$ cat src/rtl/clb_cfg_pkg.sv
// Shared types and constants for the CLB configuration chain controller.
// Holds the controller state encoding and the CRC-8 definition used on load and readback.
package clb_cfg_pkg;

    typedef enum logic [1:0] {
        StIdle,
        StLoad,
        StVerify,
        StCheck
    } cfg_state_e;

    localparam logic [7:0] Crc8Poly = 8'h07;
    localparam logic [7:0] Crc8Init = 8'h00;

    localparam int unsigned FrameBitsDefault = 17;

    // One bit-serial CRC-8 step, MSB-first register.
    function automatic logic [7:0] crc8_step(input logic [7:0] crc, input logic din);
        logic fb;
        fb = crc[7] ^ din;
        return {crc[6:0], 1'b0} ^ (fb ? Crc8Poly : 8'h00);
    endfunction

endpackage

$ cat src/rtl/crc8_serial.sv
// Bit-serial CRC-8 accumulator with synchronous clear.
// clear has priority over en; reset and clear both return to the init value.
module crc8_serial
    import clb_cfg_pkg::*;
(
    input  logic       prog_clk,
    input  logic       rst,
    input  logic       clear,
    input  logic       en,
    input  logic       bit_in,
    output logic [7:0] crc
);

    logic [7:0] crc_q, crc_d;

    always_comb begin
        crc_d = crc_q;
        if (clear) begin
            crc_d = Crc8Init;
        end else if (en) begin
            crc_d = crc8_step(crc_q, bit_in);
        end
    end

    always_ff @(posedge prog_clk) begin
        if (!rst) begin
            crc_q <= Crc8Init;
        end else begin
            crc_q <= crc_d;
        end
    end

    assign crc = crc_q;

endmodule

$ cat src/rtl/clb_cfg_ctrl.sv
// Loads a byte-wide bitstream serially into a daisy-chain of CLBs, then rotates the chain
// once through itself and compares the readback CRC-8 against the CRC of what was loaded.
module clb_cfg_ctrl
    import clb_cfg_pkg::*;
#(
    parameter int unsigned NUM_CLB    = 4,
    parameter int unsigned FRAME_BITS = FrameBitsDefault
) (
    input  logic       prog_clk,
    input  logic       rst,
    input  logic       start,
    input  logic [7:0] cfg_data,
    input  logic       cfg_valid,
    output logic       cfg_ready,
    input  logic       chain_out,
    output logic       prog_in,
    output logic       prog_en,
    output logic       busy,
    output logic       done,
    output logic       pass
);

    localparam int unsigned CHAIN_LEN = NUM_CLB * FRAME_BITS;
    localparam int unsigned NBYTES    = (CHAIN_LEN + 7) / 8;
    localparam int unsigned LastBits  = ((CHAIN_LEN % 8) == 0) ? 8 : (CHAIN_LEN % 8);
    localparam int unsigned BitW      = $clog2(CHAIN_LEN + 1);
    localparam int unsigned ByteW     = $clog2(NBYTES + 1);

    localparam logic [BitW-1:0]  LastBitIdx   = BitW'(CHAIN_LEN - 1);
    localparam logic [ByteW-1:0] NumBytes     = ByteW'(NBYTES);
    localparam logic [ByteW-1:0] LastByteIdx  = ByteW'(NBYTES - 1);
    localparam logic [3:0]       LastByteBits = 4'(LastBits);

    cfg_state_e       state_q, state_d;
    logic [7:0]       buf_q, buf_d;
    logic [3:0]       buf_cnt_q, buf_cnt_d;
    logic [ByteW-1:0] byte_cnt_q, byte_cnt_d;
    logic [BitW-1:0]  bit_cnt_q, bit_cnt_d;
    logic             prog_en_q, prog_en_d;
    logic             prog_in_q, prog_in_d;
    logic             pass_q, pass_d;

    logic             crc_clear;
    logic             load_shift;
    logic             read_shift;
    logic             crc_match;
    logic [7:0]       crc_load;
    logic [7:0]       crc_read;

    assign load_shift = prog_en_q && (state_q == StLoad);
    assign read_shift = prog_en_q && (state_q == StVerify);
    assign crc_match  = (crc_read == crc_load);

    crc8_serial u_crc_load (
        .prog_clk (prog_clk),
        .rst      (rst),
        .clear    (crc_clear),
        .en       (load_shift),
        .bit_in   (prog_in_q),
        .crc      (crc_load)
    );

    crc8_serial u_crc_read (
        .prog_clk (prog_clk),
        .rst      (rst),
        .clear    (crc_clear),
        .en       (read_shift),
        .bit_in   (chain_out),
        .crc      (crc_read)
    );

    always_comb begin
        state_d    = state_q;
        buf_d      = buf_q;
        buf_cnt_d  = buf_cnt_q;
        byte_cnt_d = byte_cnt_q;
        bit_cnt_d  = bit_cnt_q;
        pass_d     = pass_q;
        prog_en_d  = 1'b0;
        prog_in_d  = 1'b0;
        crc_clear  = 1'b0;
        cfg_ready  = 1'b0;

        unique case (state_q)
            StIdle: begin
                if (start) begin
                    state_d    = StLoad;
                    crc_clear  = 1'b1;
                    pass_d     = 1'b0;
                    buf_cnt_d  = 4'd0;
                    byte_cnt_d = '0;
                    bit_cnt_d  = '0;
                end
            end

            StLoad: begin
                cfg_ready = (buf_cnt_q == 4'd0) && (byte_cnt_q < NumBytes);
                if (buf_cnt_q != 4'd0) begin
                    prog_en_d = 1'b1;
                    prog_in_d = buf_q[0];
                    buf_d     = {1'b0, buf_q[7:1]};
                    buf_cnt_d = buf_cnt_q - 4'd1;
                end else if (cfg_ready && cfg_valid) begin
                    buf_d      = cfg_data;
                    // Final byte carries only the bits that still fit in the chain.
                    buf_cnt_d  = (byte_cnt_q == LastByteIdx) ? LastByteBits : 4'd8;
                    byte_cnt_d = byte_cnt_q + 1'b1;
                end
                if (prog_en_q) begin
                    if (bit_cnt_q == LastBitIdx) begin
                        // Buffer is already drained here, so the load bit path idles.
                        state_d   = StVerify;
                        bit_cnt_d = '0;
                        prog_en_d = 1'b1;
                    end else begin
                        bit_cnt_d = bit_cnt_q + 1'b1;
                    end
                end
            end

            StVerify: begin
                if (bit_cnt_q == LastBitIdx) begin
                    state_d   = StCheck;
                    bit_cnt_d = '0;
                end else begin
                    bit_cnt_d = bit_cnt_q + 1'b1;
                    prog_en_d = 1'b1;
                end
            end

            StCheck: begin
                pass_d  = crc_match;
                state_d = StIdle;
            end

            default: begin
                state_d = StIdle;
            end
        endcase
    end

    always_comb begin
        busy    = (state_q != StIdle);
        done    = (state_q == StCheck);
        pass    = done ? crc_match : pass_q;
        prog_en = prog_en_q;
        // During readback the chain feeds itself so its contents come back unchanged.
        prog_in = (state_q == StVerify) ? chain_out : prog_in_q;
    end

    always_ff @(posedge prog_clk) begin
        if (!rst) begin
            state_q    <= StIdle;
            buf_q      <= '0;
            buf_cnt_q  <= '0;
            byte_cnt_q <= '0;
            bit_cnt_q  <= '0;
            prog_en_q  <= 1'b0;
            prog_in_q  <= 1'b0;
            pass_q     <= 1'b0;
        end else begin
            state_q    <= state_d;
            buf_q      <= buf_d;
            buf_cnt_q  <= buf_cnt_d;
            byte_cnt_q <= byte_cnt_d;
            bit_cnt_q  <= bit_cnt_d;
            prog_en_q  <= prog_en_d;
            prog_in_q  <= prog_in_d;
            pass_q     <= pass_d;
        end
    end

endmodule
$ cat config.mk
export PLATFORM = asap7
export DESIGN_NAME = clb_cfg_ctrl
export DESIGN_NICKNAME = d
export VERILOG_FILES = /design/src/rtl/clb_cfg_pkg.sv /design/src/rtl/crc8_serial.sv /design/src/rtl/clb_cfg_ctrl.sv
export SDC_FILE = /design/constraint.sdc
export NUM_CORES = 1
export LEC_CHECK = 0
export BUFFER_PORTS_ARGS = -buffer_cell BUFx2_ASAP7_75t_R
export CORE_MARGIN = 1.5
export CORE_UTILIZATION = 35
export CORNER = TC
export CTS_CLUSTER_DIAMETER = 15
export DETAILED_ROUTE_END_ITERATION = 10
export PLACE_DENSITY = 0.61
export SLEW_MARGIN = 20
export SYNTH_ARGS = -nofsm -noshare
export SYNTH_HDL_FRONTEND = slang
export SYNTH_SLANG_ARGS = --single-unit
$ cat constraint.sdc
# times in ps, capacitances in fF
create_clock -name prog_clk -period 520 [get_ports prog_clk]
set_clock_uncertainty 5 [all_clocks]
set_input_delay 52 -clock prog_clk [delete_from_list [all_inputs] [get_ports prog_clk]]
set_output_delay 52 -clock prog_clk [all_outputs]
set_load 0.5 [all_outputs]
=== Word level (Yosys, flattened, before mapping) ===
Index checks and enable logic that the tools add are counted.

* Bitwise gates (word level): 5
* Reduce and logical (&&, ||, !) cells: 20
* $lt $le $gt $ge: 1
* Mux-type cells: 33
* Eq/ne operators: 13
* Add/sub/neg operators: 3

{| class="wikitable"
|+ Operators with widths
! operator !! count
|-
| $mux 4 || 6
|-
| $mux 7 || 3
|-
| $pmux 7 s3 || 1
|-
| $mux 8 || 2
|-
| $pmux 4 s2 || 2
|-
| $xor 8x8->8 || 2
|-
| $mux 1 || 10
|-
| $reduce_and 3->1 || 3
|-
| $eq 8x8->1 || 1
|-
| $mux 2 || 4
|-
| $pmux 2 s4 || 1
|-
| $reduce_and 4->1 || 2
|-
| $reduce_bool 2->1 || 4
|-
| $add 7x1->7 const B || 1
|-
| $eq 7x7->1 const B || 1
|-
| $mux 3 || 2
|-
| $ne 2x1->1 const B || 3
|-
| $ne 2x2->1 const B || 3
|-
| $add 4x1->4 const B || 1
|-
| $eq 2x2->1 const B || 2
|-
| $eq 4x4->1 const B || 1
|-
| $logic_and 1x1->1 || 4
|-
| $logic_not 4->1 || 1
|-
| $lt 4x4->1 const B || 1
|-
| other kinds (11) || 14
|}

* Logic and storage cells: 85
* Input port bits: 13
* Register bits: 44
* Output and inout port bits: 6

=== Longest topological paths before layout ===
Gate-level depths: netlist of the first run.

* Depth in word-level cells: 6
* Gate-level depth with buffers: 8
* Mapped depth without buffers: 5

=== Hierarchy ===
Synthesis of the first run repeated with hierarchy kept, for this count alone.

* Cells, all modules: 282
* Area total of the unflattened synthesis: 35.400 µm²

{| class="wikitable"
|+ Modules (own cells, without submodules)
! module !! cells each !! seq. area each (µm²) !! instances !! area an instance (µm²)
|-
| clb_cfg_ctrl || 198 || 8.165 || 1 || 24.232
|-
| crc8_serial || 42 || 2.333 || 2 || 5.584
|}

=== Worst setup path before layout of the first run ===
No wires, ideal clock.

* Path type: reg2reg
* From: register buf_cnt_q[0]
* To: register byte_cnt_q[2]
* Arrival: 231.8 ps
* Period minus slack after synthesis: 256.3 ps
* Data required time: 495.4 ps
* Library setup time: 19.6 ps
* Stages on the path, launching flop included: 6
* Slack: 263.7 ps
* Cell sequence: DFFHQNx1 AND4x1 BUFx6f AND5x2 AND5x1 AO21x1

* Longest elaborated chain between the ends: 5

{| class="wikitable"
|+ RTL lines
! what !! line !! RTL
|-
| start: declaration || clb_cfg_ctrl.sv:36 || <nowiki>logic [3:0] buf_cnt_q, buf_cnt_d;</nowiki>
|-
| start signal: assignment || clb_cfg_ctrl.sv:164 || <nowiki>buf_cnt_q <= buf_cnt_d;</nowiki>
|-
| $logic_not 4->1 || clb_cfg_ctrl.sv:97 || <nowiki>cfg_ready = (buf_cnt_q == 4'd0) && (byte_cnt_q < NumBytes);</nowiki>
|-
| $logic_and 1x1->1 || clb_cfg_ctrl.sv:97 ||
|-
| $logic_and 1x1->1 || clb_cfg_ctrl.sv:103 || <nowiki>end else if (cfg_ready && cfg_valid) begin</nowiki>
|-
| $ne 2x1->1 (no line) || n/a ||
|-
| $reduce_and 4->1 (no line) * || n/a ||
|-
| end signal: assignment || clb_cfg_ctrl.sv:165 || <nowiki>byte_cnt_q <= byte_cnt_d;</nowiki>
|-
| end: declaration || clb_cfg_ctrl.sv:37 || <nowiki>logic [ByteW-1:0] byte_cnt_q, byte_cnt_d;</nowiki>
|}

Mark *: on every way between the ends. The rest lies on a longest branch, timed or not.
A chain may end at the register's enable or synchronous reset.

=== Worst setup path after layout of the first run ===
* From: register state_q[1]
* To: output pass

* Longest elaborated chain between the ends: 2

{| class="wikitable"
|+ RTL lines
! what !! line !! RTL
|-
| start: declaration || clb_cfg_ctrl.sv:34 || <nowiki>cfg_state_e state_q, state_d;</nowiki>
|-
| start signal: assignment || clb_cfg_ctrl.sv:153 || <nowiki>state_q <= StIdle;</nowiki>
|-
| start signal: assignment || clb_cfg_ctrl.sv:162 || <nowiki>state_q <= state_d;</nowiki>
|-
| $eq 2x2->1 || clb_cfg_ctrl.sv:144 || <nowiki>done = (state_q == StCheck);</nowiki>
|-
| $mux 1 || clb_cfg_ctrl.sv:145 || <nowiki>pass = done ? crc_match : pass_q;</nowiki>
|-
| end: declaration || clb_cfg_ctrl.sv:20 || <nowiki>output logic pass</nowiki>
|}

Every way passes these cells.

==> results.ini, run 1 <==
[cts]
cts_buffers=5
cts_max_level=2
tritoncts=built
clock_sinks=44
path_clk_slew_ps=39
clockBufferDepth=2
postCtsSetupRepairBufs=0
ctsResizeCount=0
cts_root_buf=BUFx2
clkLatencyLatePin_ps=55
hold_buffers=0

[sta]
hold_viol=0
relSlewSlack=0.4850
finalMaxSlewViolations=0
fmax_ghz=2.751
period_minus_slack_ps=363.5
setup_viol=0
rsz0062_at_grt=no
fin_tns_setup_ps=0
period_share=0.6990
tightest_slew_ps=164.8

[yosys]
synth_area_um2=33.46
netlist_top_cells_count=DFFHQNx1 (44), NAND2x1 (30), INVx1 (27)
yosysMostFrequentCell=DFFHQNx1
synth_largest_area_cell=DFFHQNx1
synthArstFlopShare=0
yosysWarnings=1
ys_seq_elements=44
syn_avg_cell_area_um2=0.1292
synth_fp_nets=272
yosys.area.top_type_share=0.3834
synth_flop_cell=DFFHQNx1
yosysSeqAreaShare=0.3834
synth_area_leaders=DFFHQNx1 (38%), OA211x2 (8.4%), NAND2x1 (7.8%), AO21x1 (4.7%), AND3x1 (4.4%)
synthDistinctLibCells=31
syn_inst=259

[setup_path]
rr_startpoint=buf_cnt_q[0]
crit_slowest_cell=DFFHQNx1
path_delay_family=flip-flops
worstPathRequired_ps=463
reg2reg_depth=3
worstPathArrival_ps=306
start_kind=register
worstPathCellList=NOR2x1 > OAI21x1 > OR5x1 > OAI22x1 > BUFx2
critPathKind=register to output pin
cpPeakStageDelay_ps=97
rr_endpoint=buf_q[1]
worst-path-buf-inv=1
crit_path_max_fanout=12
end_kind=output pin
r2r_slack_ps=195

[pwr]
cellLeakagePower_nw=33.35
power_mw=0.2021
power_density_nw_per_um2=5499
ir_worst_vdd_uv=1236

[run]
drv_cap=0

[cells_and_area]
area_growth_pct=9.848
instances_no_fill=342
fin_nets=284
insertedDiodeCount=0
fin_area_um2=36.76
final_layout_size_suffix_gt1_frac=0.3382
final_util=0.4002

[die]
design.core.area_um2=91.85
die_area_um2=163.3
start_util=0.3643
row_count=35
die_width_um=12.78
die_y_um=12.78
ios=19

[min_path]
hp-start=cfg_data[7]
hold_path_end=buf_q[7]
worstHoldPathType=input port to register
min_path_cells=3

[global_routing]
grt.overflow.total=0
grt_util_all_layers=0.04119
grt_pass1_vias=2051
grt_max_degree=25
grt_first_pass_wirelength_um=897

[drt]
drt_wl_total_um=547
detail-route-antenna-nets=0
vias=2189
drt_iter0_drc=48
drt-wirelength-per-cell_um=1.599
first_pass_iters=3
wl_m2_um=236
via_per_inst=6.401
dr_wl_m3_um=254
route.m4.wl_um=39
post-route-drc-count=0

[place]
dpl-instance-area_um2=35.76
dp_hpwl_um=399.1
gp_congestion=0.4918
place_inst=334
numPortBuffers=18

[status]
status=completed

-- report_power, final --
| part | leakage [nW] | total, mW | internal, mW | switching [mW] |
|---|---|---|---|---|
| logic | 22.4 | 0.0290 | 0.0136 | 0.0154 |
| registers | 9.68 | 0.107 | 0.104 | 0.00328 |
| clock network | 1.26 | 0.0661 | 0.0342 | 0.0320 |
-- routing by layer --
metal / track usage / share of wire
M7: 0 / 0
M6: 0 / 0
M4: 0.01838 / 0.071
M5: 0.01318 / 0.029
M2: 0.09436 / 0.43
M3: 0.07600 / 0.46
-- registers in the layout, summed over array words and instances, names as in the netlist --
signal          flops
state_q             2
pass_q              1
byte_cnt_q          4
bit_cnt_q           7
u_crc_load.crc      8
buf_cnt_q           4
prog_en             1
buf_q               8
prog_in_q           1
u_crc_read.crc      8
-- worst min-delay path: stages --
cell	delay, ps
BUFx2	15
AND3x1	15
AO32x1	18
-- cells in the final DEF (no fill, tap or decap), drive strengths merged, types with 10 or more instances in the layout --
master  instances
INV            28
NAND2          30
OR3            12
AND2           11
BUF            26
DFFHQN         44
NOR2           10
AO21           18
AND3           17
OA211          24
-- kinds of logic after synthesis --
group	after synthesis	share of synthesized area
and+or+nand+nor	91	0.2492
AOI/OAI and AO/OA	70	0.2362
xor gates and xnor gates	13	0.06231
DFF	44	0.3834
buffers and inverters	41	0.06885
-- worst max-delay path by stage --
stage | start | to | slack, ps | cells past startpoint
global placement | buf_cnt_q[0] | buf_q[4] | 199 | 3
finish | state_q[1] | pass | 157 | 5
global route | state_q[1] | pass | 144 | 5
detailed placement | buf_cnt_q[0] | buf_q[3] | 198 | 3
floorplan | buf_cnt_q[0] | byte_cnt_q[2] | 264 | 5
CTS | state_q[1] | pass | 155 | 5
-- final cells by class --
type	instances	area, µm²
fillers	459	55.10
multi-input cells	174	18.33
flip-flops and latches	44	12.83
well taps	70	2.041
repair buffers	18	1.312
inverters	28	1.254
clock buffers	8	0.9914
-- stage by stage --
step	setup slack [ps]	hold WS, ps
after floorplan	263.7	56.98
after global placement	199.1	62.08
after detailed placement	198.2	62.31
after CTS	155.5	16.42
after global routing	143.8	16.66
final	156.5	18.36
No activity file was read; power rests on OpenSTA's default activity.
==> run 2: changes to the inputs <==
==> constraint.sdc (replaced) <==
# times in ps, capacitances in fF
create_clock -name prog_clk -period 340 [get_ports prog_clk]
set_clock_uncertainty 5 [all_clocks]
set_input_delay 34 -clock prog_clk [delete_from_list [all_inputs] [get_ports prog_clk]]
set_output_delay 34 -clock prog_clk [all_outputs]
set_load 0.5 [all_outputs]
==> results.ini, run 2 (synthesized netlist as in run 1, its figures left out) <==
[global_routing]
grt_first_pass_wirelength_um=935  ; +4.2%
grt_util_all_layers=0.04303  ; +0.001835
grt_pass1_vias=2051  ; unchanged
grt.overflow.total=0  ; unchanged
grt_max_degree=25  ; unchanged

[cts]
clockBufferDepth=2  ; unchanged
path_clk_slew_ps=48  ; +8 ps
clkLatencyLatePin_ps=59  ; +3 ps
clock_sinks=44  ; unchanged
cts_buffers=5  ; unchanged
tritoncts=built
cts_max_level=2  ; unchanged
cts_root_buf=BUFx2

[drt]
drt_iter0_drc=106  ; +120%
first_pass_iters=2  ; -1
via_per_inst=6.620  ; +3.4%
detail-route-antenna-nets=0  ; unchanged
post-route-drc-count=0  ; unchanged
drt-wirelength-per-cell_um=1.657  ; +3.6%
vias=2297  ; +4.9%
drt_wl_total_um=575  ; +5.1%

[sta]
tightest_slew_ps=118.3  ; -46.49 ps
relSlewSlack=0.6303  ; +0.1453
fmax_ghz=3.063
holdWs_ps=13.75  ; -4.602 ps
setup_viol=0  ; unchanged
hold_viol=0  ; unchanged
fin_tns_setup_ps=0  ; unchanged
finalMaxSlewViolations=0  ; unchanged
rsz0062_at_grt=no
period_minus_slack_ps=326.4
period_share=0.9601

[setup_path]
critPathKind=register to output pin
reg2reg_depth=6  ; +3
rr_startpoint=state_q[0]
rr_endpoint=buf_q[6]
r2r_slack_ps=62  ; -133 ps
end_kind=output pin
worstPathRequired_ps=301  ; -162 ps
start_kind=register
cp-startpoint=u_crc_read.crc[3]
crit_end=pass
worstPathArrival_ps=287  ; -19 ps
crit_path_max_fanout=3  ; -9

[pwr]
cellLeakagePower_nw=34.12  ; +2.3%
power_mw=0.3140  ; +55%
power_density_nw_per_um2=8442  ; +54%
ir_worst_vdd_uv=2351  ; +90%

[cells_and_area]
insertedDiodeCount=0  ; unchanged
final_cell_mix=DFFHQNx1 (43), NAND2x1 (30), INVx1 (27)
final_common_cell=DFFHQNx1
area_growth_pct=11.16
fillers=464  ; +1.1%
fin_nets=289  ; +1.8%
multi_input_area_um2=18.34  ; about the same
fin_area_um2=37.19  ; +1.2%
seqCellArea_um2=12.85  ; +0.11%
final_util=0.4049  ; +0.004762
final_layout_size_suffix_gt1_frac=0.3574  ; +0.01917

[die]
ios=19  ; unchanged
row_count=35  ; unchanged
design.core.area_um2=91.85  ; unchanged
start_util=0.3643  ; unchanged
die_y_um=12.78  ; unchanged
die_width_um=12.78  ; unchanged
die_area_um2=163.3  ; unchanged

[run]
drv_cap=0  ; unchanged

[min_path]
worstHoldPathType=input port to register

[place]
dpl-instance-area_um2=35.94  ; +0.49%
numPortBuffers=18  ; unchanged
gp_congestion=0.4993  ; +1.5%
dp_hpwl_um=412.1  ; +3.3%

[status]
status=completed

run 2: changes by cell type in the layout (fill, tap and decap cells not counted):
cell,before,now
INVx6,0,1
BUFx2,24,25
DFFHQNx1,44,43
BUFx4f,1,0
DFFHQNx2,0,1
INVx3,1,2
AND4x2,0,1
BUFx3,0,3
AND4x1,3,2
run 2: repair_timing:
| action | CTS | global route |
|---|---|---|
| hold buffers | 1 | 1 |
| resized for setup | 2 | 0 |
| setup endpoints to repair | 2 | 1 |
| setup buffers | 0 | 1 |
| cloned | 0 | 0 |
| endpoints found under the hold margin | 1 | 1 |
run 2: through the flow:
stage               cells  worst slack, ps
floorplan             259            83.67
global placement      336            59.28
detailed placement    336            56.39
CTS                   345            4.750
global route          347            4.144
finish                347            13.57
run 2: critical path, stage by stage (launching register included):
cell	delay, ps
DFFHQNx1	70
XOR2x2	34
OR3x1	28
OR5x1	55
OAI22x1	18
BUFx2	22
run 2: area by class of cell:
type,instances,share of cell area
multi-input combinational,174,0.4931
tap,70,0.05488
timing repair buffer,23,0.04626
clock inverter,2,0.005096
sequential,44,0.3454
clock buffer,6,0.02156
inverter,28,0.03371
run 2: worst min path at each step:
stage | cells after the start | endpoint | from | slack, ps
6_report | 3 | buf_q[4] | cfg_data[4] | 14
5_1_grt | 3 | buf_q[4] | cfg_data[4] | 9
4_1_cts | 3 | buf_q[7] | cfg_valid | 0.8
3_5_place_dp | 2 | prog_in_q | buf_q[0] | 61
3_3_place_gp | 2 | buf_q[7] | buf_q[7] | 62
2_1_floorplan | 2 | buf_q[7] | cfg_valid | 48
run 2: where the power goes:
| group | switching [mW] | leakage, nW | internal [mW] |
|---|---|---|---|
| sequential | 0.00409 | 9.73 | 0.159 |
| clock | 0.0565 | 1.29 | 0.0476 |
| combinational | 0.0251 | 23.1 | 0.0221 |
| total | 0.0857 | 34.1 | 0.228 |
run 2: per-layer routing:
metal / GRT usage / up-vias / routed length (µm)
M5: 0.01367 / 0 / 18
M7: 0 / - / 0
M2: 0.1033 / 1265 / 252
M3: 0.07822 / 88 / 269
M4: 0.01572 / 17 / 34
M1: - / 927 / -
M6: 0 / 0 / 0
==> run 3: changes to the inputs <==
--- a/config.mk
+++ b/config.mk
@@ -7,11 +7,11 @@
 export LEC_CHECK = 0
 export BUFFER_PORTS_ARGS = -buffer_cell BUFx2_ASAP7_75t_R
 export CORE_MARGIN = 1.5
-export CORE_UTILIZATION = 35
+export CORE_UTILIZATION = 34
 export CORNER = TC
 export CTS_CLUSTER_DIAMETER = 15
 export DETAILED_ROUTE_END_ITERATION = 10
-export PLACE_DENSITY = 0.61
+export PLACE_DENSITY = 0.6
 export SLEW_MARGIN = 20
 export SYNTH_ARGS = -nofsm -noshare
 export SYNTH_HDL_FRONTEND = slang
==> results.ini, run 3 (synthesized netlist as in run 1, its figures left out) <==
[cells_and_area]
fillers=485  ; +4.5%
fin_nets=291  ; +0.69%
final_cell_mix=DFFHQNx1 (42), NAND2x1 (30), INVx1 (27)
insertedDiodeCount=0  ; unchanged
multi_input_area_um2=18.34  ; unchanged
instances_no_fill=351  ; +1.2%
final_util=0.3878  ; -0.01709
area_growth_pct=11.33
final_common_cell=DFFHQNx1
seqCellArea_um2=12.86  ; +0.11%
final_layout_size_suffix_gt1_frac=0.3656  ; +0.008191

[place]
gp_congestion=0.5455  ; +9.3%
post-place-ws_ps=57.62  ; +1.221 ps
numPortBuffers=18  ; unchanged
dp_hpwl_um=429.7  ; +4.3%
place_inst=338  ; +0.60%

[sta]
tightest_slew_ps=122.0  ; +3.707 ps
fin_tns_setup_ps=0  ; unchanged
setup_viol=0  ; unchanged
period_minus_slack_ps=327.0  ; +0.5207 ps
hold_viol=0  ; unchanged
relSlewSlack=0.6187  ; -0.01159
finalMaxSlewViolations=0  ; unchanged
setup_ws_ps=13.04  ; -0.5207 ps
rsz0062_at_grt=no
fmax_ghz=3.059  ; -0.16%
period_share=0.9616  ; +0.001531

[global_routing]
grt_util_m2=0.09795  ; -0.005298
grt_first_pass_wirelength_um=951  ; +1.7%
grt_util_all_layers=0.04355  ; +0.0005221
use_m4=0.01676  ; +0.001039
grt_max_degree=25  ; unchanged
use_m3=0.08502  ; +0.006807
grt.overflow.total=0  ; unchanged
grt_pass1_vias=2058  ; +0.34%
grt.busiest_layer=M2

[min_path]
min_path_cells=4  ; +1
hp-start=cfg_data[7]
worstHoldPathType=input port to register
hold_path_end=buf_q[7]

[cts]
tritoncts=built
cts_root_buf=BUFx2
path_clk_slew_ps=45  ; -3 ps
clock_sinks=44  ; unchanged
cts_buffers=5  ; unchanged
clkLatencyLatePin_ps=58  ; about the same
cts_max_level=2  ; unchanged
clockBufferDepth=2  ; unchanged

[setup_path]
rr_endpoint=buf_q[0]
end_kind=output pin
worstPathArrival_ps=288  ; about the same
crit_path_max_fanout=3  ; unchanged
worstPathRequired_ps=301  ; about the same
reg2reg_depth=6  ; unchanged
critPathKind=register to output pin
rr_startpoint=state_q[0]
start_kind=register
r2r_slack_ps=59  ; -3 ps

[drt]
via_per_inst=6.313  ; -4.6%
vias=2216  ; -3.5%
drt_iter0_drc=67  ; -37%
drt-wirelength-per-cell_um=1.670  ; +0.75%
post-route-drc-count=0  ; unchanged
detail-route-antenna-nets=0  ; unchanged
drt_wl_total_um=586  ; +1.9%
first_pass_iters=4  ; +2

[run]
drv_cap=0  ; unchanged

[die]
die_area_um2=166.9  ; +2.3%
ios=19  ; unchanged
die_y_um=12.92  ; +1.1%
design.core.area_um2=96.05  ; +4.6%
row_count=36  ; +2.9%
die_width_um=12.92  ; +1.1%
start_util=0.3484  ; -0.01592

[pwr]
ir_worst_vdd_uv=1704  ; -27%
power_density_nw_per_um2=8009  ; -5.1%
cellLeakagePower_nw=34.16  ; +0.12%

[status]
status=completed

-- run 3: timing repair --
item / 4_1_cts / 5_1_grt
setup buffers: 1 / 2
hold buffers: 1 / 1
setup endpoints to repair: 1 / 2
pin swaps: 0 / 1
gates cloned: 0 / 0
resized for setup: 2 / 1
endpoints found under the hold margin: 1 / 1
-- run 3: how the worst max path moves through the flow --
stage / endpoint / slack (ps) / from
2_1_floorplan: byte_cnt_q[2] / 84 / buf_cnt_q[0]
3_3_place_gp: pass / 61 / state_q[1]
3_5_place_dp: pass / 58 / state_q[1]
4_1_cts: cfg_ready / 3 / buf_cnt_q[0]
5_1_grt: pass / 1 / u_crc_read.crc[3]
6_report: pass / 13 / u_crc_read.crc[3]
-- run 3: layout make-up --
class / instances / share of cell area
multi-input combinational: 174 / 0.4924
clock inverter: 1 / 0.003131
inverter: 28 / 0.03366
tap: 72 / 0.05636
clock buffer: 7 / 0.01840
sequential: 44 / 0.3452
timing repair buffer: 25 / 0.05088
-- run 3: where the power goes --
group          switching (mW)  leakage, nW  total [mW]  internal [mW]
sequential            0.00435         9.79       0.163          0.159
combinational          0.0250         23.4      0.0475         0.0225
clock                  0.0530        0.938      0.0878         0.0348
-- run 3: worst max-delay path, cell delays in order, from the launching register on --
cell,delay [ps]
DFFHQNx1,70
XOR2x2,35
OR3x1,30
OR5x1,55
OAI22x1,19
BUFx2,22
-- run 3: stage by stage --
stage	power [mW]	area, µm²	hold slack [ps]
5_1_grt	0.3072	37.25	10.47
4_1_cts	0.2981	36.99	1.969
3_5_place_dp	0.2160	36.00	62.12
6_report	0.2983	37.25	15.03
3_3_place_gp	0.2159	36.00	62.17
2_1_floorplan	0.2106	33.46	47.67
-- run 3: routing by layer --
layer | share of wire | wire length [µm] | vias to the layer above
M7 | 0 | 0 | -
M6 | 0 | 0 | 0
M5 | 0.026 | 15 | 0
M4 | 0.058 | 34 | 15
M3 | 0.49 | 286 | 73
M2 | 0.43 | 250 | 1197
M1 | - | - | 931
